This design was run with a modified .lib file in place of the original IHP SG13G2 PDK's. Gate delays, capacitances and power were changed (see the excerpt below), so these are not the results of the original IHP SG13G2. The PDK's .lef, .gds and wire RC files are unchanged.

[config.mk]
export PLATFORM = ihp-sg13g2
export DESIGN_NAME = multi_counter
export DESIGN_NICKNAME = d
export VERILOG_FILES = /design/src/rtl/multi_counter.sv
export SDC_FILE = /design/constraint.sdc
export NUM_CORES = 1
export LEC_CHECK = 0
export ABC_AREA = 1
export BUFFER_PORTS_ARGS = -buffer_cell sg13g2_buf_4
export CAP_MARGIN = 10
export CORE_MARGIN = 24
export CORE_UTILIZATION = 60
export CTS_CLUSTER_SIZE = 5
export DETAILED_ROUTE_END_ITERATION = 10
export GPL_ROUTABILITY_DRIVEN = 0
export LIB_FILES = /design/modified/sg13g2_stdcell_typ_1p20V_25C.lib
export PLACE_DENSITY = 0.84
export SLEW_MARGIN = 10
export SYNTH_ARGS = -nofsm -noshare
export SYNTH_HDL_FRONTEND = slang
export SYNTH_SLANG_ARGS = --single-unit
[constraint.sdc]
create_clock -name clk -period 2.9 [get_ports clk]
set_input_delay 0.145 -clock clk [delete_from_list [all_inputs] [get_ports clk]]
set_output_delay 0.145 -clock clk [all_outputs]
set_load 0.05 [all_outputs]
[src/rtl/multi_counter.sv]
// ============================================================================
// Module   : multi_counter
// Purpose  : Multi-channel up/down event counter with wrap/saturate modes,
//            sticky overflow flags and a read-and-clear port.
// Revision : 1.0  initial release
// ============================================================================
`default_nettype none

module multi_counter #(
  parameter int NCH_P   = 4,
  parameter int WIDTH_P = 8,
  parameter int INC_W_P = 4,
  parameter int SAT_P   = 0,
  parameter int SEL_W_P = 2
) (
  input  logic                       clk,
  input  logic                       reset,
  input  logic [NCH_P-1:0]           en,
  input  logic [NCH_P-1:0]           dir,
  input  logic [NCH_P*INC_W_P-1:0]   inc,
  input  logic [NCH_P-1:0]           clr,
  input  logic [SEL_W_P-1:0]         rd_sel,
  input  logic                       rd_clr,
  output logic [NCH_P*WIDTH_P-1:0]   val,
  output logic [NCH_P-1:0]           non_zero,
  output logic [NCH_P-1:0]           ovf,
  output logic [WIDTH_P-1:0]         rd_val,
  output logic                       rd_vld
);

  logic [WIDTH_P-1:0] r_val [NCH_P];
  logic               r_ovf [NCH_P];
  logic [WIDTH_P-1:0] r_rd_val;
  logic               r_rd_vld;
  logic [WIDTH_P-1:0] w_rd_data;

  // Returns {event, next value}; the extra top bit is carry (up) or borrow (down).
  function automatic logic [WIDTH_P:0] f_step(input logic [WIDTH_P-1:0] x,
                                              input logic               up,
                                              input logic [INC_W_P-1:0] d);
    logic [WIDTH_P:0] s;
    logic [WIDTH_P:0] dz;
    dz = {{(WIDTH_P+1-INC_W_P){1'b0}}, d};
    s  = up ? ({1'b0, x} + dz) : ({1'b0, x} - dz);
    if (s[WIDTH_P] && (SAT_P != 0)) begin
      s[WIDTH_P-1:0] = up ? {WIDTH_P{1'b1}} : {WIDTH_P{1'b0}};
    end
    return s;
  endfunction

  generate
    for (genvar i = 0; i < NCH_P; i++) begin : g_ch
      logic             w_hit;
      logic [WIDTH_P:0] w_nxt;

      assign w_hit = rd_clr && (rd_sel == SEL_W_P'(i));
      // A read-and-clear restarts from zero so a same-cycle event is kept.
      assign w_nxt = f_step(w_hit ? {WIDTH_P{1'b0}} : r_val[i], dir[i],
                            inc[i*INC_W_P +: INC_W_P]);

      always_ff @(posedge clk or posedge reset) begin
        if (reset) begin
          r_val[i] <= '0;
          r_ovf[i] <= 1'b0;
        end else if (clr[i]) begin
          r_val[i] <= '0;
          r_ovf[i] <= 1'b0;
        end else if (w_hit) begin
          r_val[i] <= en[i] ? w_nxt[WIDTH_P-1:0] : {WIDTH_P{1'b0}};
          r_ovf[i] <= en[i] & w_nxt[WIDTH_P];
        end else if (en[i]) begin
          r_val[i] <= w_nxt[WIDTH_P-1:0];
          r_ovf[i] <= r_ovf[i] | w_nxt[WIDTH_P];
        end
      end

      assign val[i*WIDTH_P +: WIDTH_P] = r_val[i];
      assign non_zero[i]               = |r_val[i];
      assign ovf[i]                    = r_ovf[i];
    end
  endgenerate

  // Out-of-range selects and channels cleared this cycle read as zero.
  always_comb begin
    w_rd_data = '0;
    for (int i = 0; i < NCH_P; i++) begin
      if ((rd_sel == SEL_W_P'(i)) && !clr[i]) begin
        w_rd_data = r_val[i];
      end
    end
  end

  always_ff @(posedge clk or posedge reset) begin
    if (reset) begin
      r_rd_val <= '0;
      r_rd_vld <= 1'b0;
    end else begin
      r_rd_vld <= rd_clr;
      if (rd_clr) begin
        r_rd_val <= w_rd_data;
      end
    end
  end

  assign rd_val = r_rd_val;
  assign rd_vld = r_rd_vld;

endmodule

`default_nettype wire
[ihp-sg13g2_excerpts/config.mk]
# Excerpt of ihp-sg13g2/config.mk
# A value set with ?= is a default, which the design's own settings replace.
export DONT_USE_CELLS += \
sg13g2_lgcp_1 \
sg13g2_sighold \
sg13g2_slgcp_1 \
sg13g2_dfrbp_2
export IO_PLACER_V ?= Metal2
export IO_PLACER_H ?= Metal3
export CORE_MARGIN ?= 17.5
export PLACE_DENSITY ?= 0.65
export MIN_ROUTING_LAYER    ?= Metal2
export MAX_ROUTING_LAYER    ?= Metal5
[ihp-sg13g2_excerpts/tech.lef]
# Excerpt of ihp-sg13g2/lef/sg13g2_tech.lef
LAYER Metal2
  TYPE ROUTING ;
  DIRECTION VERTICAL ;
  PITCH 0.48 ;
  WIDTH 0.20 ;
END Metal2
LAYER Metal3
  TYPE ROUTING ;
  DIRECTION HORIZONTAL ;
  PITCH 0.42 ;
  WIDTH 0.20 ;
END Metal3
LAYER Metal4
  TYPE ROUTING ;
  DIRECTION VERTICAL ;
  PITCH 0.48 ;
  WIDTH 0.20 ;
END Metal4
LAYER Metal5
  TYPE ROUTING ;
  DIRECTION HORIZONTAL ;
  PITCH 0.42 ;
  WIDTH 0.20 ;
END Metal5
# Excerpt of ihp-sg13g2/lef/sg13g2_stdcell.lef
SITE CoreSite
  CLASS CORE ;
  SIZE 0.48 BY 3.78 ;
END CoreSite
[ihp-sg13g2_excerpts/setRC.tcl]
# Excerpt of ihp-sg13g2/setRC.tcl
# Resistance in kohm and capacitance in pF, per um of wire. Final timing uses extracted values instead.
set_layer_rc -layer Metal2 -resistance 2.53519E-03 -capacitance 1.69121E-04
set_layer_rc -layer Metal3 -resistance 1.54329E-03 -capacitance 1.82832E-04
set_layer_rc -layer Metal4 -resistance 6.31424E-04 -capacitance 1.66454E-04
set_layer_rc -layer Metal5 -resistance 6.84051E-04 -capacitance 8.57431E-05
set_wire_rc -signal -resistance 2.07259E-03 -capacitance 1.73072E-04
set_wire_rc -clock -resistance 2.48603E-03 -capacitance 1.44812E-04
[ihp-sg13g2_excerpts/modified/cells.lib]
/* Modified .lib (not the original IHP SG13G2 values) */
/* An excerpt, not the whole library; the values are the modified ones that the flow read. It holds,
   for a selection of cell families, the type with the most instances after synthesis (run 1). It
   also covers part of the worst setup path after layout (run 1). Delay tables are given for some
   arcs of that path, cut to the rows and columns near its slews and loads. The other tables are
   samples, cut to their first index points. Other cells, attributes and tables are omitted. */
/* /design/modified/sg13g2_stdcell_typ_1p20V_25C.lib (modified) */
library (sg13g2_stdcell_typ_1p20V_25C) {
  delay_model : table_lookup;
  capacitive_load_unit (1,pf);
  leakage_power_unit : "1pW";
  time_unit : "1ns";
  voltage_unit : "1V";
  nom_voltage : 1.2;
  power_lut_template (POWER_7x7ds1) {
    variable_1 : input_transition_time;
    variable_2 : total_output_net_capacitance;
  }
  lu_table_template (TIMING_DELAY_7x7ds1) {
    variable_1 : input_net_transition;
    variable_2 : total_output_net_capacitance;
  }
  power_lut_template (passive_POWER_7x1ds1) {
    variable_1 : input_transition_time;
  }
  cell (sg13g2_a21oi_1) {
    area : 9.072;
    cell_leakage_power : 120.201;
    pin (Y) {
      direction : "output";
      function : "!((A1*A2)+B1)";
      timing () {
        related_pin : "A1";
        timing_sense : negative_unate;
        timing_type : combinational;
        cell_rise (TIMING_DELAY_7x7ds1) {
          index_1 ("0.0186, 0.0966, 0.174");
          index_2 ("0.001, 0.0234");
          values ( \
            "0.0675507, 0.257332", \
            "0.104613, 0.304073", \
            "0.124901, 0.343371" \
          );
        }
      }
    }
    pin (A1) {
      direction : "input";
      capacitance : 0.00283308;
    }
    pin (A2) {
      direction : "input";
      capacitance : 0.00286652;
    }
    pin (B1) {
      direction : "input";
      capacitance : 0.00270559;
    }
  }
  cell (sg13g2_and2_1) {
    area : 9.072;
    cell_leakage_power : 206.415;
    pin (X) {
      direction : "output";
      function : "(A*B)";
      timing () {
        related_pin : "A";
        timing_sense : positive_unate;
        timing_type : combinational;
        cell_rise (TIMING_DELAY_7x7ds1) {
          index_1 ("0.0186, 0.0966, 0.174");
          index_2 ("0.001, 0.0234, 0.039");
          values ( \
            "0.078894, 0.160748, 0.212754", \
            "0.1172, 0.200212, 0.252128", \
            "0.142337, 0.226332, 0.278517" \
          );
        }
      }
    }
    pin (A) {
      direction : "input";
      capacitance : 0.00272054;
    }
    pin (B) {
      direction : "input";
      capacitance : 0.00271365;
    }
  }
  cell (sg13g2_buf_1) {
    area : 7.2576;
    pin (X) {
      direction : "output";
      function : "A";
      timing () {
        related_pin : "A";
        timing_sense : positive_unate;
        timing_type : combinational;
        cell_fall (TIMING_DELAY_7x7ds1) {
          index_1 ("0.0966, 0.174, 0.3294");
          index_2 ("0.039, 0.0648, 0.108");
          values ( \
            "0.182398, 0.241561, 0.34043", \
            "0.204478, 0.263798, 0.362628", \
            "0.236439, 0.295825, 0.394688" \
          );
        }
      }
    }
    pin (A) {
      direction : "input";
      capacitance : 0.00226339;
    }
  }
  cell (sg13g2_buf_8) {
    area : 23.5872;
    cell_leakage_power : 1025.18;
    pin (X) {
      direction : "output";
      function : "A";
    }
    pin (A) {
      direction : "input";
      capacitance : 0.00856578;
    }
  }
  cell (sg13g2_dfrbpq_1) {
    area : 48.9888;
    cell_leakage_power : 740.248;
    pin (Q) {
      direction : "output";
      function : "IQ";
      timing () {
        related_pin : "CLK";
        timing_sense : non_unate;
        timing_type : rising_edge;
        cell_rise (TIMING_DELAY_7x7ds1) {
          index_1 ("0.0186, 0.0966");
          index_2 ("0.001, 0.0234");
          values ( \
            "0.165691, 0.234849", \
            "0.205516, 0.275284" \
          );
        }
      }
    }
    pin (CLK) {
      direction : "input";
      capacitance : 0.00329592;
      internal_power () {
        rise_power (passive_POWER_7x1ds1) {
          index_1 ("0.0186, 0.0966");
          values ( \
            "0.012041, 0.0116199" \
          );
        }
      }
    }
    pin (D) {
      direction : "input";
      capacitance : 0.00168935;
    }
    pin (RESET_B) {
      direction : "input";
      capacitance : 0.00605313;
    }
    ff (IQ,IQN) {
      clear : "RESET_B'";
      clocked_on : "CLK";
      next_state : "D";
    }
  }
  cell (sg13g2_inv_1) {
    area : 5.4432;
    cell_leakage_power : 58.593;
    pin (Y) {
      direction : "output";
      function : "!(A)";
      timing () {
        related_pin : "A";
        timing_sense : negative_unate;
        timing_type : combinational;
        cell_rise (TIMING_DELAY_7x7ds1) {
          index_1 ("0.0186, 0.0966");
          index_2 ("0.001, 0.0234");
          values ( \
            "0.0298188, 0.123101", \
            "0.0577584, 0.1847" \
          );
        }
      }
    }
    pin (A) {
      direction : "input";
      capacitance : 0.0026954;
    }
  }
  cell (sg13g2_mux2_1) {
    area : 18.144;
    cell_leakage_power : 258.656;
    pin (X) {
      direction : "output";
      function : "(!S*A0)+(S*A1)";
      timing () {
        related_pin : "A0";
        timing_sense : positive_unate;
        timing_type : combinational;
        cell_rise (TIMING_DELAY_7x7ds1) {
          index_1 ("0.0186, 0.0966, 0.174");
          index_2 ("0.001, 0.0234");
          values ( \
            "0.105757, 0.200291", \
            "0.153296, 0.248276", \
            "0.185647, 0.281822" \
          );
        }
      }
    }
    pin (A0) {
      direction : "input";
      capacitance : 0.00275274;
    }
    pin (A1) {
      direction : "input";
      capacitance : 0.00285576;
    }
    pin (S) {
      direction : "input";
      capacitance : 0.00499981;
    }
  }
  cell (sg13g2_nand2_1) {
    area : 7.2576;
    cell_leakage_power : 109.682;
    pin (Y) {
      direction : "output";
      function : "!(A*B)";
      timing () {
        related_pin : "A";
        timing_sense : negative_unate;
        timing_type : combinational;
        cell_fall (TIMING_DELAY_7x7ds1) {
          index_1 ("0.0186, 0.0966");
          index_2 ("0.001, 0.0234");
          values ( \
            "0.0286418, 0.117935", \
            "0.0502846, 0.157319" \
          );
        }
      }
      timing () {
        related_pin : "B";
        timing_sense : negative_unate;
        timing_type : combinational;
        cell_fall (TIMING_DELAY_7x7ds1) {
          index_1 ("0.0186, 0.0966");
          index_2 ("0.001, 0.0234");
          values ( \
            "0.0333079, 0.121766", \
            "0.0567097, 0.156807" \
          );
        }
      }
      internal_power () {
        related_pin : "B";
        rise_power (POWER_7x7ds1) {
          index_1 ("0.0186, 0.0966");
          index_2 ("0.001, 0.0234, 0.039");
          values ( \
            "0.00203324, 0.00218702, 0.0021613", \
            "0.00187423, 0.00204513, 0.00205055" \
          );
        }
      }
    }
    pin (A) {
      direction : "input";
      capacitance : 0.00245304;
    }
    pin (B) {
      direction : "input";
      capacitance : 0.0025314;
    }
  }
  cell (sg13g2_nand2b_2) {
    area : 14.5152;
    pin (Y) {
      direction : "output";
      function : "!(!A_N*B)";
      timing () {
        related_pin : "B";
        timing_sense : negative_unate;
        timing_type : combinational;
        cell_fall (TIMING_DELAY_7x7ds1) {
          index_1 ("0.0186, 0.0966");
          index_2 ("0.001, 0.0468, 0.078");
          values ( \
            "0.0261217, 0.122641, 0.186027", \
            "0.046121, 0.161857, 0.225958" \
          );
        }
      }
    }
    pin (A_N) {
      direction : "input";
      capacitance : 0.00186973;
    }
    pin (B) {
      direction : "input";
      capacitance : 0.00477331;
    }
  }
  cell (sg13g2_nand3b_1) {
    area : 12.7008;
    pin (Y) {
      direction : "output";
      function : "!(!A_N*B*C)";
      timing () {
        related_pin : "B";
        timing_sense : negative_unate;
        timing_type : combinational;
        cell_fall (TIMING_DELAY_7x7ds1) {
          index_1 ("0.0186, 0.0966, 0.174");
          index_2 ("0.001, 0.0234");
          values ( \
            "0.0534199, 0.182799", \
            "0.0769765, 0.214642", \
            "0.0931151, 0.244188" \
          );
        }
      }
    }
    pin (A_N) {
      direction : "input";
      capacitance : 0.00188918;
    }
    pin (B) {
      direction : "input";
      capacitance : 0.00252713;
    }
    pin (C) {
      direction : "input";
      capacitance : 0.00254136;
    }
  }
  cell (sg13g2_nor2_1) {
    area : 7.2576;
    cell_leakage_power : 72.1434;
    pin (Y) {
      direction : "output";
      function : "!(A+B)";
      internal_power () {
        related_pin : "B";
        rise_power (POWER_7x7ds1) {
          index_1 ("0.0186, 0.0966");
          index_2 ("0.001, 0.0234");
          values ( \
            "0.00287702, 0.00341514", \
            "0.00276958, 0.0030889" \
          );
        }
      }
    }
    pin (A) {
      direction : "input";
      capacitance : 0.0035576;
    }
    pin (B) {
      direction : "input";
      capacitance : 0.0034153;
    }
  }
  cell (sg13g2_nor2b_1) {
    area : 9.072;
    pin (Y) {
      direction : "output";
      function : "!(A+!B_N)";
      timing () {
        related_pin : "B_N";
        timing_sense : positive_unate;
        timing_type : combinational;
        cell_fall (TIMING_DELAY_7x7ds1) {
          index_1 ("0.0186, 0.0966, 0.174");
          index_2 ("0.001, 0.0234, 0.039");
          values ( \
            "0.0506787, 0.0971103, 0.127207", \
            "0.0793985, 0.126846, 0.157009", \
            "0.0972264, 0.145517, 0.175738" \
          );
        }
      }
    }
    pin (A) {
      direction : "input";
      capacitance : 0.00342047;
    }
    pin (B_N) {
      direction : "input";
      capacitance : 0.00265114;
    }
  }
  cell (sg13g2_o21ai_1) {
    area : 9.072;
    cell_leakage_power : 113.976;
    pin (Y) {
      direction : "output";
      function : "!((A1+A2)*B1)";
      timing () {
        related_pin : "A1";
        timing_sense : negative_unate;
        timing_type : combinational;
        cell_rise (TIMING_DELAY_7x7ds1) {
          index_1 ("0.0186, 0.0966, 0.174");
          index_2 ("0.001, 0.0234, 0.039");
          values ( \
            "0.0929097, 0.310842, 0.460068", \
            "0.132534, 0.355884, 0.505504", \
            "0.158299, 0.394433, 0.544601" \
          );
        }
      }
    }
    pin (A1) {
      direction : "input";
      capacitance : 0.00262981;
    }
    pin (A2) {
      direction : "input";
      capacitance : 0.00260567;
    }
    pin (B1) {
      direction : "input";
      capacitance : 0.00250351;
    }
  }
  cell (sg13g2_xnor2_1) {
    area : 14.5152;
    cell_leakage_power : 186.976;
    pin (Y) {
      direction : "output";
      function : "!(A^B)";
      timing () {
        related_pin : "A";
        timing_sense : non_unate;
        timing_type : combinational;
        cell_rise (TIMING_DELAY_7x7ds1) {
          index_1 ("0.0186, 0.0966, 0.174");
          index_2 ("0.001, 0.0234");
          values ( \
            "0.0810502, 0.277758", \
            "0.122087, 0.325689", \
            "0.14758, 0.367087" \
          );
        }
      }
    }
    pin (A) {
      direction : "input";
      capacitance : 0.00624019;
    }
    pin (B) {
      direction : "input";
      capacitance : 0.00564802;
    }
  }
}
Results with the modified .lib:
Yosys cells after proc, flatten, opt, wreduce, memory -nomap -nowiden
Cells that the tools add are included.
{"block": "classes", "addsub": 8, "n_eq_ne": 3, "muxes": 40, "bitwise": 8, "n_reduce_logical": 21}
{"operator": "8-bit 2-to-1 mux", "n": 24}
{"operator": "8-bit by 4-bit adder with 9-bit output", "n": 4}
{"operator": "9-bit 2-to-1 mux", "n": 4}
{"operator": "8-bit by 4-bit subtractor with 9-bit output", "n": 4}
{"operator": "8-bit OR reduction", "n": 4}
{"operator": "1-bit 2-to-1 mux", "n": 12}
{"operator": "3-bit nonzero test", "n": 4}
{"operator": "1-bit logical AND", "n": 8}
{"operator": "1-bit bitwise AND", "n": 4}
{"operator": "2-bit == test, second input constant", "n": 2}
{"operator": "1-bit zero test", "n": 4}
{"operator": "1-bit OR", "n": 4}
{"operator": "2-bit by 1-bit == test with 1-bit output, second input constant", "n": 1}
{"operator": "2-bit zero test", "n": 1}
{"block": "totals", "ff_bits": 45, "inputBits": 33, "out_inout_bits": 49}

Depth between registers and ports, before layout
Gate-level depths: netlist (run 1).
{"block": "logic_depth", "ltp_word": 9, "depth_mapped": 22}

Worst setup path after synthesis (run 1)
No wires, ideal clock.
{"block": "synth_path", "path_kind": "reg-to-reg", "start": "register r_val (netlist bit val[0])", "end": "register r_val (netlist bit val[7])", "arrival_time_ns": 1.281, "required_time_ns": 2.777, "setup_slack_ns": 1.496, "path_stages_with_launch": 19, "n_path_buf": 0, "cell_sequence": "dfrbpq_1 -> nand2_1 -> nor2_2 -> nand3_1 -> nand2_1 -> nand2_2 -> nand2_2 -> nand2_2 -> nand2_2 -> nand3_1 -> nand2_2 -> nand2b_2 -> nand2_2 -> nand2_2 -> nand2_2 -> inv_2 -> nand2_1 -> nand2_1 -> inv_2"}
{"block": "synth_between", "elab_chain_len": 6, "word_cells_on_any_way": 8, "cone_classes": "2 x add/sub; 6 x mux"}
{"element": "start: declaration", "line_no": "31", "source": "logic [WIDTH_P-1:0] r_val [NCH_P];"}
{"element": "start signal: indexed assignment", "line_no": "69", "source": "r_val[i] <= en[i] ? w_nxt[WIDTH_P-1:0] : {WIDTH_P{1'b0}};"}
{"element": "start signal: indexed assignment", "line_no": "72", "source": "r_val[i] <= w_nxt[WIDTH_P-1:0];"}
{"element": "8-bit 2-to-1 mux (*)", "line_no": "58", "source": "assign w_nxt = f_step(w_hit ? {WIDTH_P{1'b0}} : r_val[i], dir[i],"}
{"element": "8-bit by 4-bit subtractor with 9-bit output or 8-bit by 4-bit adder with 9-bit output (tied branches)", "line_no": "44", "source": "s = up ? ({1'b0, x} + dz) : ({1'b0, x} - dz);"}
{"element": "9-bit 2-to-1 mux (*)", "line_no": "44"}
{"element": "8-bit 2-to-1 mux, on equally long branches", "line_no": "71, 69"}
{"element": "8-bit 2-to-1 mux (*)", "line_no": "68", "source": "end else if (w_hit) begin"}
{"element": "8-bit 2-to-1 mux (*)", "line_no": "65", "source": "end else if (clr[i]) begin"}
Mark *: on every way between the ends. The rest lies on a longest branch, timed or not. The select of a mux whose other input is x is not followed.
A chain may end at the register's enable or synchronous reset.

Worst setup path after layout (run 1)
{"block": "layout_path", "start": "input port rd_clr", "end": "register r_val (netlist bit val[28])"}
{"block": "layout_between", "elab_chain_len": 7, "word_cells_on_any_way": 10, "cone_classes": "2 x add/sub; 6 x mux; 2 x reduce/logical"}
{"element": "start: declaration", "line_no": "23", "source": "input logic rd_clr,"}
{"element": "1-bit logical AND (*)", "line_no": "56", "source": "assign w_hit = rd_clr && (rd_sel == SEL_W_P'(i));"}
{"element": "8-bit 2-to-1 mux", "line_no": "58"}
{"element": "8-bit by 4-bit subtractor with 9-bit output or 8-bit by 4-bit adder with 9-bit output (tied branches)", "line_no": "44"}
{"element": "9-bit 2-to-1 mux", "line_no": "44"}
{"element": "8-bit 2-to-1 mux, on equally long branches", "line_no": "71, 69"}
{"element": "8-bit 2-to-1 mux", "line_no": "68"}
{"element": "8-bit 2-to-1 mux", "line_no": "65"}
Marked as above.

Use of the excerpt's cells after synthesis (run 1)
{"lib_cell": "nand2_1", "n": 151, "area_um2": 1095.9}
{"lib_cell": "nor2_1", "n": 91, "area_um2": 660.4}
{"lib_cell": "inv_1", "n": 64, "area_um2": 348.4}
{"lib_cell": "dfrbpq_1", "n": 45, "area_um2": 2204.5}
{"lib_cell": "nor2b_1", "n": 38, "area_um2": 344.7}
{"lib_cell": "o21ai_1", "n": 29, "area_um2": 263.1}
{"lib_cell": "xnor2_1", "n": 10, "area_um2": 145.2}
{"lib_cell": "mux2_1", "n": 8, "area_um2": 145.2}
{"lib_cell": "a21oi_1", "n": 7, "area_um2": 63.5}
{"lib_cell": "nand2b_2", "n": 5, "area_um2": 72.6}
{"lib_cell": "buf_8", "n": 3, "area_um2": 70.8}
{"lib_cell": "nand3b_1", "n": 3, "area_um2": 38.1}
{"lib_cell": "and2_1", "n": 2, "area_um2": 18.1}
{"lib_cell": "other types (17)", "n": 159, "area_um2": 1658.2}
{"lib_cell": "total", "n": 615, "area_um2": 7128.6}

Worst setup path after layout (run 1), arc by arc
With extracted wires. A load is pins plus wire; the timer also models wire resistance, so a delay can differ from the table's value at that load.
{"block": "layout_launch", "path_kind": "input-to-reg", "port_arrival_ns": 0.1450}
{"lib_cell": "buf_4", "pins": "A -> X", "edge_in_out": "rise -> rise", "input_wire_delay_ns": 0.0002, "input_transition_ns": 0.0004, "fanout": 7, "load_pF": 0.0341, "cell_delay_ns": 0.0904, "t_out_ns": 0.2356}
{"lib_cell": "buf_1", "pins": "A -> X", "edge_in_out": "rise -> rise", "input_wire_delay_ns": 0.0006, "input_transition_ns": 0.0498, "fanout": 8, "load_pF": 0.0450, "cell_delay_ns": 0.1943, "t_out_ns": 0.4304}
{"lib_cell": "nand3_1", "pins": "A -> Y", "edge_in_out": "rise -> fall", "input_wire_delay_ns": 0.0002, "input_transition_ns": 0.1936, "fanout": 4, "load_pF": 0.0156, "cell_delay_ns": 0.1898, "t_out_ns": 0.6204}
{"lib_cell": "buf_1", "pins": "A -> X", "edge_in_out": "fall -> fall", "input_wire_delay_ns": 0.0001, "input_transition_ns": 0.1625, "fanout": 8, "load_pF": 0.0414, "cell_delay_ns": 0.2060, "t_out_ns": 0.8266}
{"lib_cell": "inv_4", "pins": "A -> Y", "edge_in_out": "fall -> rise", "input_wire_delay_ns": 0.0010, "input_transition_ns": 0.1378, "fanout": 5, "load_pF": 0.0235, "cell_delay_ns": 0.0890, "t_out_ns": 0.9165}
{"lib_cell": "nor2_1", "pins": "B -> Y", "edge_in_out": "rise -> fall", "input_wire_delay_ns": 0.0001, "input_transition_ns": 0.0711, "fanout": 1, "load_pF": 0.0033, "cell_delay_ns": 0.0371, "t_out_ns": 0.9537}
{"lib_cell": "inv_1", "pins": "A -> Y", "edge_in_out": "fall -> rise", "input_wire_delay_ns": 0.0000, "input_transition_ns": 0.0289, "fanout": 2, "load_pF": 0.0079, "cell_delay_ns": 0.0638, "t_out_ns": 1.0176}
{"lib_cell": "nand2_1", "pins": "B -> Y", "edge_in_out": "rise -> fall", "input_wire_delay_ns": 0.0001, "input_transition_ns": 0.0588, "fanout": 1, "load_pF": 0.0038, "cell_delay_ns": 0.0570, "t_out_ns": 1.0746}
{"lib_cell": "nor2b_1", "pins": "B_N -> Y", "edge_in_out": "fall -> fall", "input_wire_delay_ns": 0.0000, "input_transition_ns": 0.0520, "fanout": 2, "load_pF": 0.0087, "cell_delay_ns": 0.0790, "t_out_ns": 1.1536}
{"lib_cell": "nand2_2", "pins": "B -> Y", "edge_in_out": "fall -> rise", "input_wire_delay_ns": 0.0001, "input_transition_ns": 0.0372, "fanout": 2, "load_pF": 0.0104, "cell_delay_ns": 0.0425, "t_out_ns": 1.1961}
{"lib_cell": "nand2b_2", "pins": "B -> Y", "edge_in_out": "rise -> fall", "input_wire_delay_ns": 0.0001, "input_transition_ns": 0.0347, "fanout": 2, "load_pF": 0.0096, "cell_delay_ns": 0.0490, "t_out_ns": 1.2452}
{"lib_cell": "nand2_2", "pins": "A -> Y", "edge_in_out": "fall -> rise", "input_wire_delay_ns": 0.0001, "input_transition_ns": 0.0408, "fanout": 3, "load_pF": 0.0095, "cell_delay_ns": 0.0373, "t_out_ns": 1.2826}
{"lib_cell": "nand3b_1", "pins": "B -> Y", "edge_in_out": "rise -> fall", "input_wire_delay_ns": 0.0001, "input_transition_ns": 0.0505, "fanout": 3, "load_pF": 0.0123, "cell_delay_ns": 0.1298, "t_out_ns": 1.4125}
{"lib_cell": "nand3_1", "pins": "A -> Y", "edge_in_out": "fall -> rise", "input_wire_delay_ns": 0.0001, "input_transition_ns": 0.1185, "fanout": 1, "load_pF": 0.0038, "cell_delay_ns": 0.0604, "t_out_ns": 1.4731}
{"lib_cell": "nand3_1", "pins": "B -> Y", "edge_in_out": "rise -> fall", "input_wire_delay_ns": 0.0000, "input_transition_ns": 0.0460, "fanout": 2, "load_pF": 0.0102, "cell_delay_ns": 0.1130, "t_out_ns": 1.5862}
{"lib_cell": "nand2_2", "pins": "A -> Y", "edge_in_out": "fall -> rise", "input_wire_delay_ns": 0.0001, "input_transition_ns": 0.1052, "fanout": 4, "load_pF": 0.0133, "cell_delay_ns": 0.0617, "t_out_ns": 1.6479}
{"lib_cell": "nand2_1", "pins": "A -> Y", "edge_in_out": "rise -> fall", "input_wire_delay_ns": 0.0001, "input_transition_ns": 0.0482, "fanout": 1, "load_pF": 0.0056, "cell_delay_ns": 0.0565, "t_out_ns": 1.7045}
{"lib_cell": "nand2_1", "pins": "A -> Y", "edge_in_out": "fall -> rise", "input_wire_delay_ns": 0.0001, "input_transition_ns": 0.0539, "fanout": 1, "load_pF": 0.0030, "cell_delay_ns": 0.0368, "t_out_ns": 1.7413}
{"block": "layout_capture", "arrival_time_ns": 1.7414, "required_time_ns": 3.0168, "setup_slack_ns": 1.2755}

Results with the modified .lib:
==> results of run 1 <==
==> layout make-up <==
class	instances	area, sq um	share of cell area
repair buffers	90	1240	0.148
clock buffers	12	174	0.0208
inverters	76	472	0.0563
flip-flops and latches	45	2200	0.263
multi-input cells	486	4290	0.512
==> synthesized netlist by cell type <==
cell        n
nand2_1   151
buf_16      1
buf_2       3
inv_4       4
nand3b_1    3
nor3_2      1
a21oi_1     7
nor4_1      7
nand2b_2    5
mux2_1      8
nand2b_1    9
buf_8       3
nor2b_1    38
o21ai_1    29
inv_1      64
a22oi_1     5
inv_2       6
nand3_1    41
nand2_2    43
nand4_1     4
a21o_1      4
buf_4       1
nor3_1     19
and2_1      2
inv_8       2
nor2_2      5
nor2_1     91
xor2_1      4
xnor2_1    10
dfrbpq_1   45
==> kinds of logic (layout without fill, tap and decap cells) <==
logic type	Yosys count	in the layout	share of synthesized area
DFF	45	45	0.309
buffers and inverters	84	178	0.0883
xor gates and xnor gates	14	14	0.0285
and+or+nand+nor	419	419	0.493
AOI/OAI and AO/OA	45	45	0.0606
muxes	8	8	0.0204
==> metal layers <==
layer | vias up | share of wire | GRT usage
Metal5 | - | 0 | 0
Metal1 | 2158 | - | -
Metal4 | 0 | 0.035 | 0.00281
Metal2 | 1772 | 0.54 | 0.224
Metal3 | 106 | 0.42 | 0.129
==> worst max path at each step <==
stage / start / end / slack (ns) / cells after the start
2_1_floorplan: reset / ovf[0]$_DFFE_PP0P_ / 1.17 / 1
3_3_place_gp: rd_clr / val[31]$_DFFE_PP0P_ / 1.15 / 18
3_5_place_dp: rd_clr / val[28]$_DFFE_PP0P_ / 1.07 / 18
4_1_cts: rd_clr / val[28]$_DFFE_PP0P_ / 1.30 / 18
5_1_grt: rd_clr / val[28]$_DFFE_PP0P_ / 1.10 / 18
6_report: rd_clr / val[28]$_DFFE_PP0P_ / 1.28 / 18
==> worst max-delay path: cells and delay by family <==
kind,cells,cell delay [ns]
buf+inv,5,0.64
simple gates,13,0.96
==> power by group <==
group	internal (W)	switching [W]
sequential	0.00103	0.0000716
clock	0.000183	0.000148
combinational	0.000336	0.000424
total	0.00155	0.000643
==> registers in the layout, summed over array words and instances (netlist names) <==
register / count
val: 32
rd_val: 8
ovf: 4
rd_vld: 1
==> per-stage QoR <==
step | hold WS, ns | std cells | util
finish | 0.133 | 709 | 0.727
global route | 0.130 | 709 | 0.727
CTS | 0.126 | 709 | 0.727
detailed placement | 0.319 | 697 | 0.712
global placement | 0.319 | 697 | 0.712
floorplan | 0.179 | 615 | -
==> summary.md, run 1 <==
| Metric | Value |
|---|---|
| Reg-to-reg critical path endpoint | val[4]$_DFFE_PP0P_ |
| Sink Count | 45 |
| Number of synthesis warnings | 1 |
| Period utilization | 0.560 |
| Reg-to-reg slack, setup | 1.42 ns |
| Synth area leader | dfrbpq_1 |
| Post-route ant nets | 0 |
| Pwr/cell area | roughly 260 mW/mm^2 |
| Pins Over Slew Limit | 0 |
| Synth Area per Inst | 11.6 sq um |
| Clock Skews | between 0.006 and 0.007 ns |
| IO Count | 82 |
| Top post-synthesis cells by area | dfrbpq_1 (31%), nand2_1 (15%), nor2_1 (9.3%), nand2_2 (6.6%), nand3_1 (5.2%) |
| Final instance area | ~0.0084 sq mm |
| Cts hold-fix bufs | 0 |
| DR iter-0 viols | between 200 and 300 |
| Detailed-route DRC error count | 0 |
| Post-Route Setup TNS | 0 ns |
| Initial antenna violation count | 0 |
| Congestion Overflow GR | 0 |
| Post-Syn Instances | slightly above 600 |
| Part of the Yosys area used for sequential elements | 0.309 |
| CTS Buffer Depth | 2 |
| Max VDD drop | between 3 and 4 mV |
| Core area | around 0.012 sq mm |
| R2R cell count | 18 |
| Row cnt | 28 |
| Metal2 wire length | ~8.3 mm |
| Setup crit end kind | register |
| Static Leak | between 200 and 300 nW |
| Worst-path cell with the longest stage delay | buf_1 |
| Vias per cell | about 5.7 |
| Tap Count | 0 |
| RR Startpoint | val[0]$_DFFE_PP0P_ |
| Total power | 0.00219 W |
| Pre-antenna DRT Iters | 4 |
| Layout Area Growth over Synthesis | 17.6% |
| Vias | just over 4,000 |
| Max_cap viols | 0 |
| Endpoints failing setup | 0 |
| Clk root buf | buf_4 |
| Startpoint Class | input port |
| First-pass GRT wire length | around 25 mm |
| Post-CTS Resized | 0 |
| Mapped Nets | around 650 |
| Routed len/inst | about 22 um |
| Fmax | around 600 MHz |
| Worst path max stage delay | between 0.2 and 0.25 ns |
| Crit-path cells | buf_4 -> buf_1 -> nand3_1 -> buf_1 -> inv_4 -> nor2_1 -> inv_1 -> nand2_1 -> nor2b_1 -> nand2_2 -> nand2b_2 -> nand2_2 -> nand3b_1 -> nand3_1 -> nand3_1 -> nand2_2 -> nand2_1 -> nand2_1 |
| Clock transition at the registers of the reported paths | approximately 0.05 ns |
| Hold Crit Class | input port to register |
| CP Class | input port to register |
| Cell depth of the worst hold path | 3 |
| Place WS | 1.07 ns |
| Inserted Diodes | 0 |
| Worst setup margin | about 1.3 ns |
| Post-Synthesis Cell Area | between 0.007 and 0.008 sq mm |
| CTS tree | done |
| FILL cells | 598 |
| Nets | approximately 740 |
| Hold wc startpoint | en[3] |
| Starting Density | 0.618 |
| Post-DP HPWL | approximately 13 mm |
| Total CTS buffers | 9 |
| Distinct cells, synth | 30 |
| Detailed Route WL | 15.3 mm |
| Die W | roughly 160 um |
| Hold Vio Cnt, Final | 0 |
| Metal3 WL | 6.44 mm |
| Status | finished clean |
| Buffers on Ports | 81 |
| Die height | ~160 um |
| Fraction of layout cells with a size suffix above 1 | 0.224 |
| Most frequent cells in the layout | nand2_1 (151), buf_4 (93), nor2_1 (91) |
| Worst Hold Endpoint | val[24]$_DFFE_PP0P_ |
| Arr. time, crit path | 1.74 ns |
| Synth Register Bits | 45 |
| Placed cell areas | a little over 0.008 sq mm |
| Critical Path RT | between 3 and 4 ns |
| Worst-Margin Slew | between 0.4 and 0.5 ns |
| Largest net degree at the start of global routing | 9 |
| GRT Total Usage | 0.0861 |
| H-tree depth | 3 |
| Max-slew headroom | 0.802 |
| Max-fanout violation count | 0 |
| Metal4 wire length | roughly 530 um |
| Clock latency on the worst-skew pair | between 0.2 and 0.25 ns |
| RSZ-0062 raised after global routing | no |
| Final Critical Period | approximately 1.6 ns |
| Area of the die | around 0.025 sq mm |
| Vias in the first global route | between 3,000 and 4,000 |
| Most common cell after layout, fill and taps aside | nand2_1 |
| Setup Buffers After CTS | 0 |
| Top-area cell type share of the netlist area | 0.309 |
| CP Max Fanout | 8 |
(Power assumes the default switching activity.)
==> run 2: changes to the inputs <==
--- a/config.mk
+++ b/config.mk
@@ -9,12 +9,12 @@
 export BUFFER_PORTS_ARGS = -buffer_cell sg13g2_buf_4
 export CAP_MARGIN = 10
 export CORE_MARGIN = 24
-export CORE_UTILIZATION = 60
+export CORE_UTILIZATION = 58
 export CTS_CLUSTER_SIZE = 5
 export DETAILED_ROUTE_END_ITERATION = 10
 export GPL_ROUTABILITY_DRIVEN = 0
 export LIB_FILES = /design/modified/sg13g2_stdcell_typ_1p20V_25C.lib
-export PLACE_DENSITY = 0.84
+export PLACE_DENSITY = 0.82
 export SLEW_MARGIN = 10
 export SYNTH_ARGS = -nofsm -noshare
 export SYNTH_HDL_FRONTEND = slang
==> constraint.sdc (replaced) <==
create_clock -name clk -period 1.51 [get_ports clk]
set_input_delay 0.0755 -clock clk [delete_from_list [all_inputs] [get_ports clk]]
set_output_delay 0.0755 -clock clk [all_outputs]
set_load 0.05 [all_outputs]
Results with the modified .lib:
==> summary.md, run 2 (synthesis gave the netlist of run 1 again) <==
| Metric | Value |
|---|---|
| H-tree depth | 3 (unchanged) |
| Most common cell after layout, fill and taps aside | nand2_1 |
| Max VDD drop | 22.7 mV (+640%) |
| Nets | 760 (+2.6%) |
| Worst Hold Endpoint | val[24]$_DFFE_PP0P_ |
| Period utilization | 0.908 |
| Largest register FFs | 32 (unchanged) |
| Pins Over Slew Limit | 0 (unchanged) |
| Vias | 4,144 (+2.7%) |
| CP Class | register to register |
| Routed len/inst | 21.2 um (-1.7%) |
| Most frequent CP cell | nand2_2 |
| Vias in the first global route | 4,020 (+1.1%) |
| Hold Crit Class | input port to register |
| Max_cap viols | 0 (unchanged) |
| Fraction of layout cells with a size suffix above 1 | 0.225 (+0.00102) |
| CTS Buffer Depth | 2 (unchanged) |
| Clock Skews | 0.00831 ns (+0.00201 ns) |
| Largest net degree at the start of global routing | 9 (unchanged) |
| Static Leak | 277 nW (+2.5%) |
| Clk root buf | buf_4 |
| Clock latency on the worst-skew pair | 0.24 ns (about the same) |
| Total power | 0.00423 W (+93%) |
| Inserted Diodes | 0 (unchanged) |
| Max-slew headroom | 0.851 (+0.0489) |
| Row cnt | 28 (unchanged) |
| Reg-to-reg critical path endpoint | val[31]$_DFFE_PP0P_ |
| Cell depth of the worst hold path | 3 (unchanged) |
| Final instance area | 0.00855 sq mm (+2.0%) |
| Final Util | 0.732 (+0.00465) |
| Post-DP HPWL | 13.2 mm (+1.6%) |
| Most frequent cells in the layout | nand2_1 (151), buf_4 (93), nor2_1 (91) |
| Metal3 WL | 6.81 mm (+5.7%) |
| Setup crit end kind | register |
| Congestion Overflow GR | 0 (unchanged) |
| Initial antenna violation count | 0 (unchanged) |
| Worst path max stage delay | 0.21 ns (about the same) |
| Final Critical Period | roughly 1.4 ns |
| Hold_ws | 0.0677 ns (-0.0658 ns) |
| Vias per cell | 5.69 (about the same) |
| Buffers on Ports | 81 (unchanged) |
| Clock transition at the registers of the reported paths | 0.05 ns (about the same) |
| Placed cell areas | 0.00836 sq mm (+1.8%) |
| Metal2 wire length | 8.13 mm (-2.1%) |
| Detailed-route DRC error count | 0 (unchanged) |
| Pre-antenna DRT Iters | 5 (+1) |
| Pwr/cell area | 494 mW/mm^2 (+89%) |
| Reg-to-reg slack, setup | 0.14 ns (-1.28 ns) |
| Tap Count | 0 (unchanged) |
| Starting Density | 0.610 (-0.00806) |
| Area of the die | 0.0252 sq mm (+2.4%) |
| Crit-path cells | nand2_1 -> nand2b_2 -> nand3_1 -> nand2_2 -> nand2_1 -> nand2b_2 -> nand2_2 -> nand2b_2 -> nand2_2 -> nand3b_1 -> nand2_2 -> nand2b_1 -> nand3_1 -> nand2_2 -> nand2_1 -> nand2_1 |
| Endpoints failing setup | 0 (unchanged) |
| CP Max Fanout | 4 (-4) |
| Critical Path RT | 1.62 ns (-1.40 ns) |
| R2R cell count | 16 (-2) |
| Startpoint Class | register |
| Metal4 wire length | 456 um (-15%) |
| Status | finished clean |
| Inst Count DP | 715 (+2.6%) |
| Worst-path cell with the longest stage delay | dfrbpq_1 |
| Worst-Margin Slew | 0.373 ns (-0.123 ns) |
| Layout Area Growth over Synthesis | 20.0% |
| Hold Vio Cnt, Final | 0 (unchanged) |
| DR iter-0 viols | 282 (+1.4%) |
| Sink Count | 45 (unchanged) |
| Total CTS buffers | 9 (unchanged) |
| Max-fanout violation count | 0 (unchanged) |
| Fmax | approximately 730 MHz |
| CTS tree | done |
| First-pass GRT wire length | 25.1 mm (+1.8%) |
| Detailed Route WL | 15.4 mm (+0.93%) |
| RR Startpoint | val[25]$_DFFE_PP0P_ |
| Non-Filler Instances | 728 (+2.7%) |
| Post-route ant nets | 0 (unchanged) |
| Hold wc startpoint | en[3] |
| GRT Total Usage | 0.0830 (-0.00308) |
| Core area | 0.0117 sq mm (+1.3%) |
| Die height | 159 um (+1.2%) |
| Arr. time, crit path | 1.48 ns (-0.26 ns) |
| Die W | 159 um (+1.2%) |
| IO Count | 82 (unchanged) |
[run 2: metal layers]
metal   vias to the layer above  global-route usage  part of all wire
Metal3                       93               0.132              0.44
Metal4                        5             0.00123             0.030
Metal2                     1855               0.207              0.53
Metal5                        -                   0            0.0019
Metal1                     2191                   -                 -
[run 2: what timing repair did]
| action | CTS | global route |
|---|---|---|
| hold buffers | 0 | 0 |
| endpoints found under the setup margin | 0 | 3 |
| resized for setup | 0 | 2 |
| setup buffers | 0 | 1 |
[run 2: where the power goes]
group	internal [W]	switching [W]
clock network	0.000351	0.000279
logic	0.000663	0.000840
registers	0.00197	0.000120
[run 2: critical path: cells and delay by family, from the launching register on]
| family | cells | cell delay [ns] |
|---|---|---|
| flops | 1 | 0.21 |
| simple gates | 16 | 1.02 |
[run 2: cell type report]
type | count | area, sq um
fillers | 576 | 3130
repair buffers | 109 | 1400
flip-flops and latches | 45 | 2210
multi-input cells | 486 | 4300
inverters | 76 | 474
clock buffers | 12 | 174
[run 2: worst max path at each step]
| stage | from | to | cells past startpoint |
|---|---|---|---|
| final | val[25]$_DFFE_PP0P_ | val[31]$_DFFE_PP0P_ | 16 |
| after global routing | val[25]$_DFFE_PP0P_ | val[31]$_DFFE_PP0P_ | 16 |
| after CTS | val[24]$_DFFE_PP0P_ | val[31]$_DFFE_PP0P_ | 16 |
| after detailed placement | rd_sel[1] | val[7]$_DFFE_PP0P_ | 21 |
| after global placement | rd_sel[1] | val[7]$_DFFE_PP0P_ | 21 |
| after floorplan | val[0]$_DFFE_PP0P_ | val[7]$_DFFE_PP0P_ | 18 |
[run 2: metrics by stage]
step	TNS (ns)	setup WS (ns)
final	0	0.139
after global routing	-0.00322	-0.00322
after CTS	0	0.108
after detailed placement	0	0.0147
after global placement	0	0.0560
after floorplan	0	0.106
==> run 3: changes to the inputs <==
--- a/config.mk
+++ b/config.mk
@@ -6,7 +6,7 @@
 export NUM_CORES = 1
 export LEC_CHECK = 0
 export ABC_AREA = 1
-export BUFFER_PORTS_ARGS = -buffer_cell sg13g2_buf_4
+export BUFFER_PORTS_ARGS = -buffer_cell sg13g2_buf_1
 export CAP_MARGIN = 10
 export CORE_MARGIN = 24
 export CORE_UTILIZATION = 58
Results with the modified .lib:
==> summary.md, run 3 (synthesis gave the netlist of run 1 again) <==
| Metric | Value |
|---|---|
| Status | finished clean |
| Total CTS buffers | 9 (unchanged) |
| CTS tree | done |
| Die height | 159 um (unchanged) |
| RR Startpoint | val[16]$_DFFE_PP0P_ |
| CTS Buffer Depth | 2 (unchanged) |
| CP Max Fanout | 6 (+2) |
| Post-DP HPWL | 13.3 mm (+1.4%) |
| Comb power frac | 0.329 (-0.027) |
| Startpoint Class | input port |
| Initial antenna violation count | 0 (unchanged) |
| Tap Count | 0 (unchanged) |
| Max_cap viols | 0 (unchanged) |
| R2R cell count | 16 (unchanged) |
| H-tree depth | 3 (unchanged) |
| Metal3 Use GR | 0.128 (-0.00420) |
| Vias | 4,187 (+1.0%) |
| Detailed-route DRC error count | 0 (unchanged) |
| Critical Path RT | 1.63 ns (about the same) |
| Die W | 159 um (unchanged) |
| Psw | 0.00124 W (-0.23%) |
| Clk root buf | buf_4 |
| DR iter-0 viols | 279 (-1.1%) |
| Hold Vio Cnt, Final | 0 (unchanged) |
| Static Leak | 271 nW (-2.1%) |
| Most frequent cells in the layout | nand2_1 (148), buf_1 (118), nor2_1 (91) |
| Detailed Route WL | 15.7 mm (+1.5%) |
| Inserted Diodes | 0 (unchanged) |
| GRT Total Usage | 0.0836 (+0.000614) |
| Metal4 Resource Use GR | 0.000350 (-0.000875) |
| Area of the die | 0.0252 sq mm (unchanged) |
| Clock power share | 0.155 (+0.006) |
| Post-Route Setup TNS | 0 ns (unchanged) |
| Nets | 775 (+2.0%) |
| Pins Over Slew Limit | 0 (unchanged) |
| Max-slew headroom | 0.845 (-0.00594) |
| Sequential share of power | 0.516 (+0.021) |
| Hold wc startpoint | en[3] |
| Fmax | 723 MHz (-0.93%) |
| Routed len/inst | 21.1 um (-0.52%) |
| Starting Density | 0.610 (unchanged) |
| Largest net degree at the start of global routing | 9 (unchanged) |
| Worst-Margin Slew | 0.388 ns (+0.0149 ns) |
| Reg-to-reg slack, setup | 0.14 ns (about the same) |
| Max-fanout violation count | 0 (unchanged) |
| Hold Crit Class | input port to register |
| Max VDD drop | 10.9 mV (-52%) |
| Period utilization | 0.916 (+0.00849) |
| Power Internal | 0.00284 W (-5.0%) |
| Congestion Overflow GR | 0 (unchanged) |
| Clock latency on the worst-skew pair | 0.24 ns (about the same) |
| RSZ-0062 raised after global routing | no |
| Largest register FFs | 32 (unchanged) |
| IO Count | 82 (unchanged) |
| Pwr/cell area | 502 mW/mm^2 (+1.5%) |
| Switching part of the total power | 0.303 (+0.0103) |
| Vias in the first global route | 4,093 (+1.8%) |
| Setup crit end kind | register |
| Row cnt | 28 (unchanged) |
| Buffers on Ports | 81 (unchanged) |
| Clock Skews | 0.00487 ns (-0.00344 ns) |
| Fraction of layout cells with a size suffix above 1 | 0.132 (-0.0934) |
| Final Critical Period | 1.38 ns (+0.0128 ns) |
| FILL cells | 651 (+13%) |
| Worst Hold Endpoint | val[24]$_DFFE_PP0P_ |
| Sink Count | 45 (unchanged) |
| Gr busiest metal | Metal2 |
| Clock transition at the registers of the reported paths | 0.05 ns (about the same) |
| Vias per cell | 5.64 (-1.0%) |
| Most common cell after layout, fill and taps aside | nand2_1 |
| Arr. time, crit path | 1.51 ns (+0.03 ns) |
| Pre-antenna DRT Iters | 4 (-1) |
| Core area | 0.0117 sq mm (unchanged) |
| Final Util | 0.695 (-0.0373) |
| First-pass GRT wire length | 25.2 mm (+0.43%) |
| GR Util Metal2 | 0.216 (+0.00910) |
| Layout Area Growth over Synthesis | 13.8% |
| Cell depth of the worst hold path | 3 (unchanged) |
| Endpoints failing setup | 0 (unchanged) |
| Reg-to-reg critical path endpoint | val[23]$_DFFE_PP0P_ |
| CP Class | input port to register |
| Post-route ant nets | 0 (unchanged) |
| Total power | 0.00407 W (-3.6%) |
==> run 3: layer usage <==
metal / wire [um] / part of all wire
Metal4: 585 / 0.037
Metal5: 31 / 0.0020
Metal3: 6730 / 0.43
Metal2: 8320 / 0.53
==> run 3: stage by stage <==
stage | hold WS [ns] | std cells | cell area [sq um] | worst slack (ns)
final | 0.0923 | 743 | 8120 | 0.127
after global routing | 0.0823 | 743 | 8120 | 0.00246
after CTS | 0.0720 | 741 | 8060 | 0.118
after detailed placement | 0.324 | 729 | 7890 | -0.108
after global placement | 0.306 | 729 | 7890 | -0.0440
after floorplan | 0.110 | 615 | 7130 | 0.106
==> run 3: repair_timing <==
| action | in CTS | in global routing |
|---|---|---|
| hold buffers | 0 | 0 |
| gates resized for setup | 0 | 13 |
| setup buffers | 0 | 2 |
| setup endpoints to repair | 0 | 10 |
==> run 3: final cells by class <==
cell class              count  area, sq um  area share
clock buffers              12          174      0.0215
inverters                  76          475      0.0586
multi-input cells         486         4310       0.531
flip-flops and latches     45         2220       0.273
repair buffers            124          936       0.115
==> run 3: worst max path at each step <==
stage / start / to / slack [ns] / depth (start not counted)
2_1_floorplan: val[0]$_DFFE_PP0P_ / val[7]$_DFFE_PP0P_ / 0.11 / 18
3_3_place_gp: rd_sel[0] / ovf[2]$_DFFE_PP0P_ / -0.04 / 21
3_5_place_dp: rd_sel[0] / val[23]$_DFFE_PP0P_ / -0.11 / 20
4_1_cts: val[25]$_DFFE_PP0P_ / val[29]$_DFFE_PP0P_ / 0.12 / 15
5_1_grt: val[16]$_DFFE_PP0P_ / val[23]$_DFFE_PP0P_ / 0.002 / 16
6_report: rd_sel[0] / val[23]$_DFFE_PP0P_ / 0.13 / 20
==> run 3: worst max-delay path: stages <==
cell and delay (ns):
buf_1 0.15, inv_8 0.05, nand3_1 0.12, buf_8 0.13
nand2_2 0.03, nand2b_2 0.09, nand3_1 0.10, nand2_2 0.06
nand2_2 0.05, nand2_2 0.04, nand2_2 0.05, nand2_2 0.04
nand2_2 0.05, nand2_1 0.07, nand3_1 0.11, nand2_1 0.05
nor2b_1 0.09, nor2_1 0.05, nor2_1 0.06, nor2_1 0.03
==> run 3: power by group through the flow <==
stage | clock, W | combinational [W] | sequential [W]
3_3_place_gp | 0 | 0.00130 | 0.00212
4_1_cts | 0.000638 | 0.00134 | 0.00210
5_1_grt | 0.000681 | 0.00147 | 0.00212
6_report | 0.000629 | 0.00134 | 0.00210
3_5_place_dp | 0 | 0.00133 | 0.00212
2_1_floorplan | 0 | 0.000768 | 0.00233
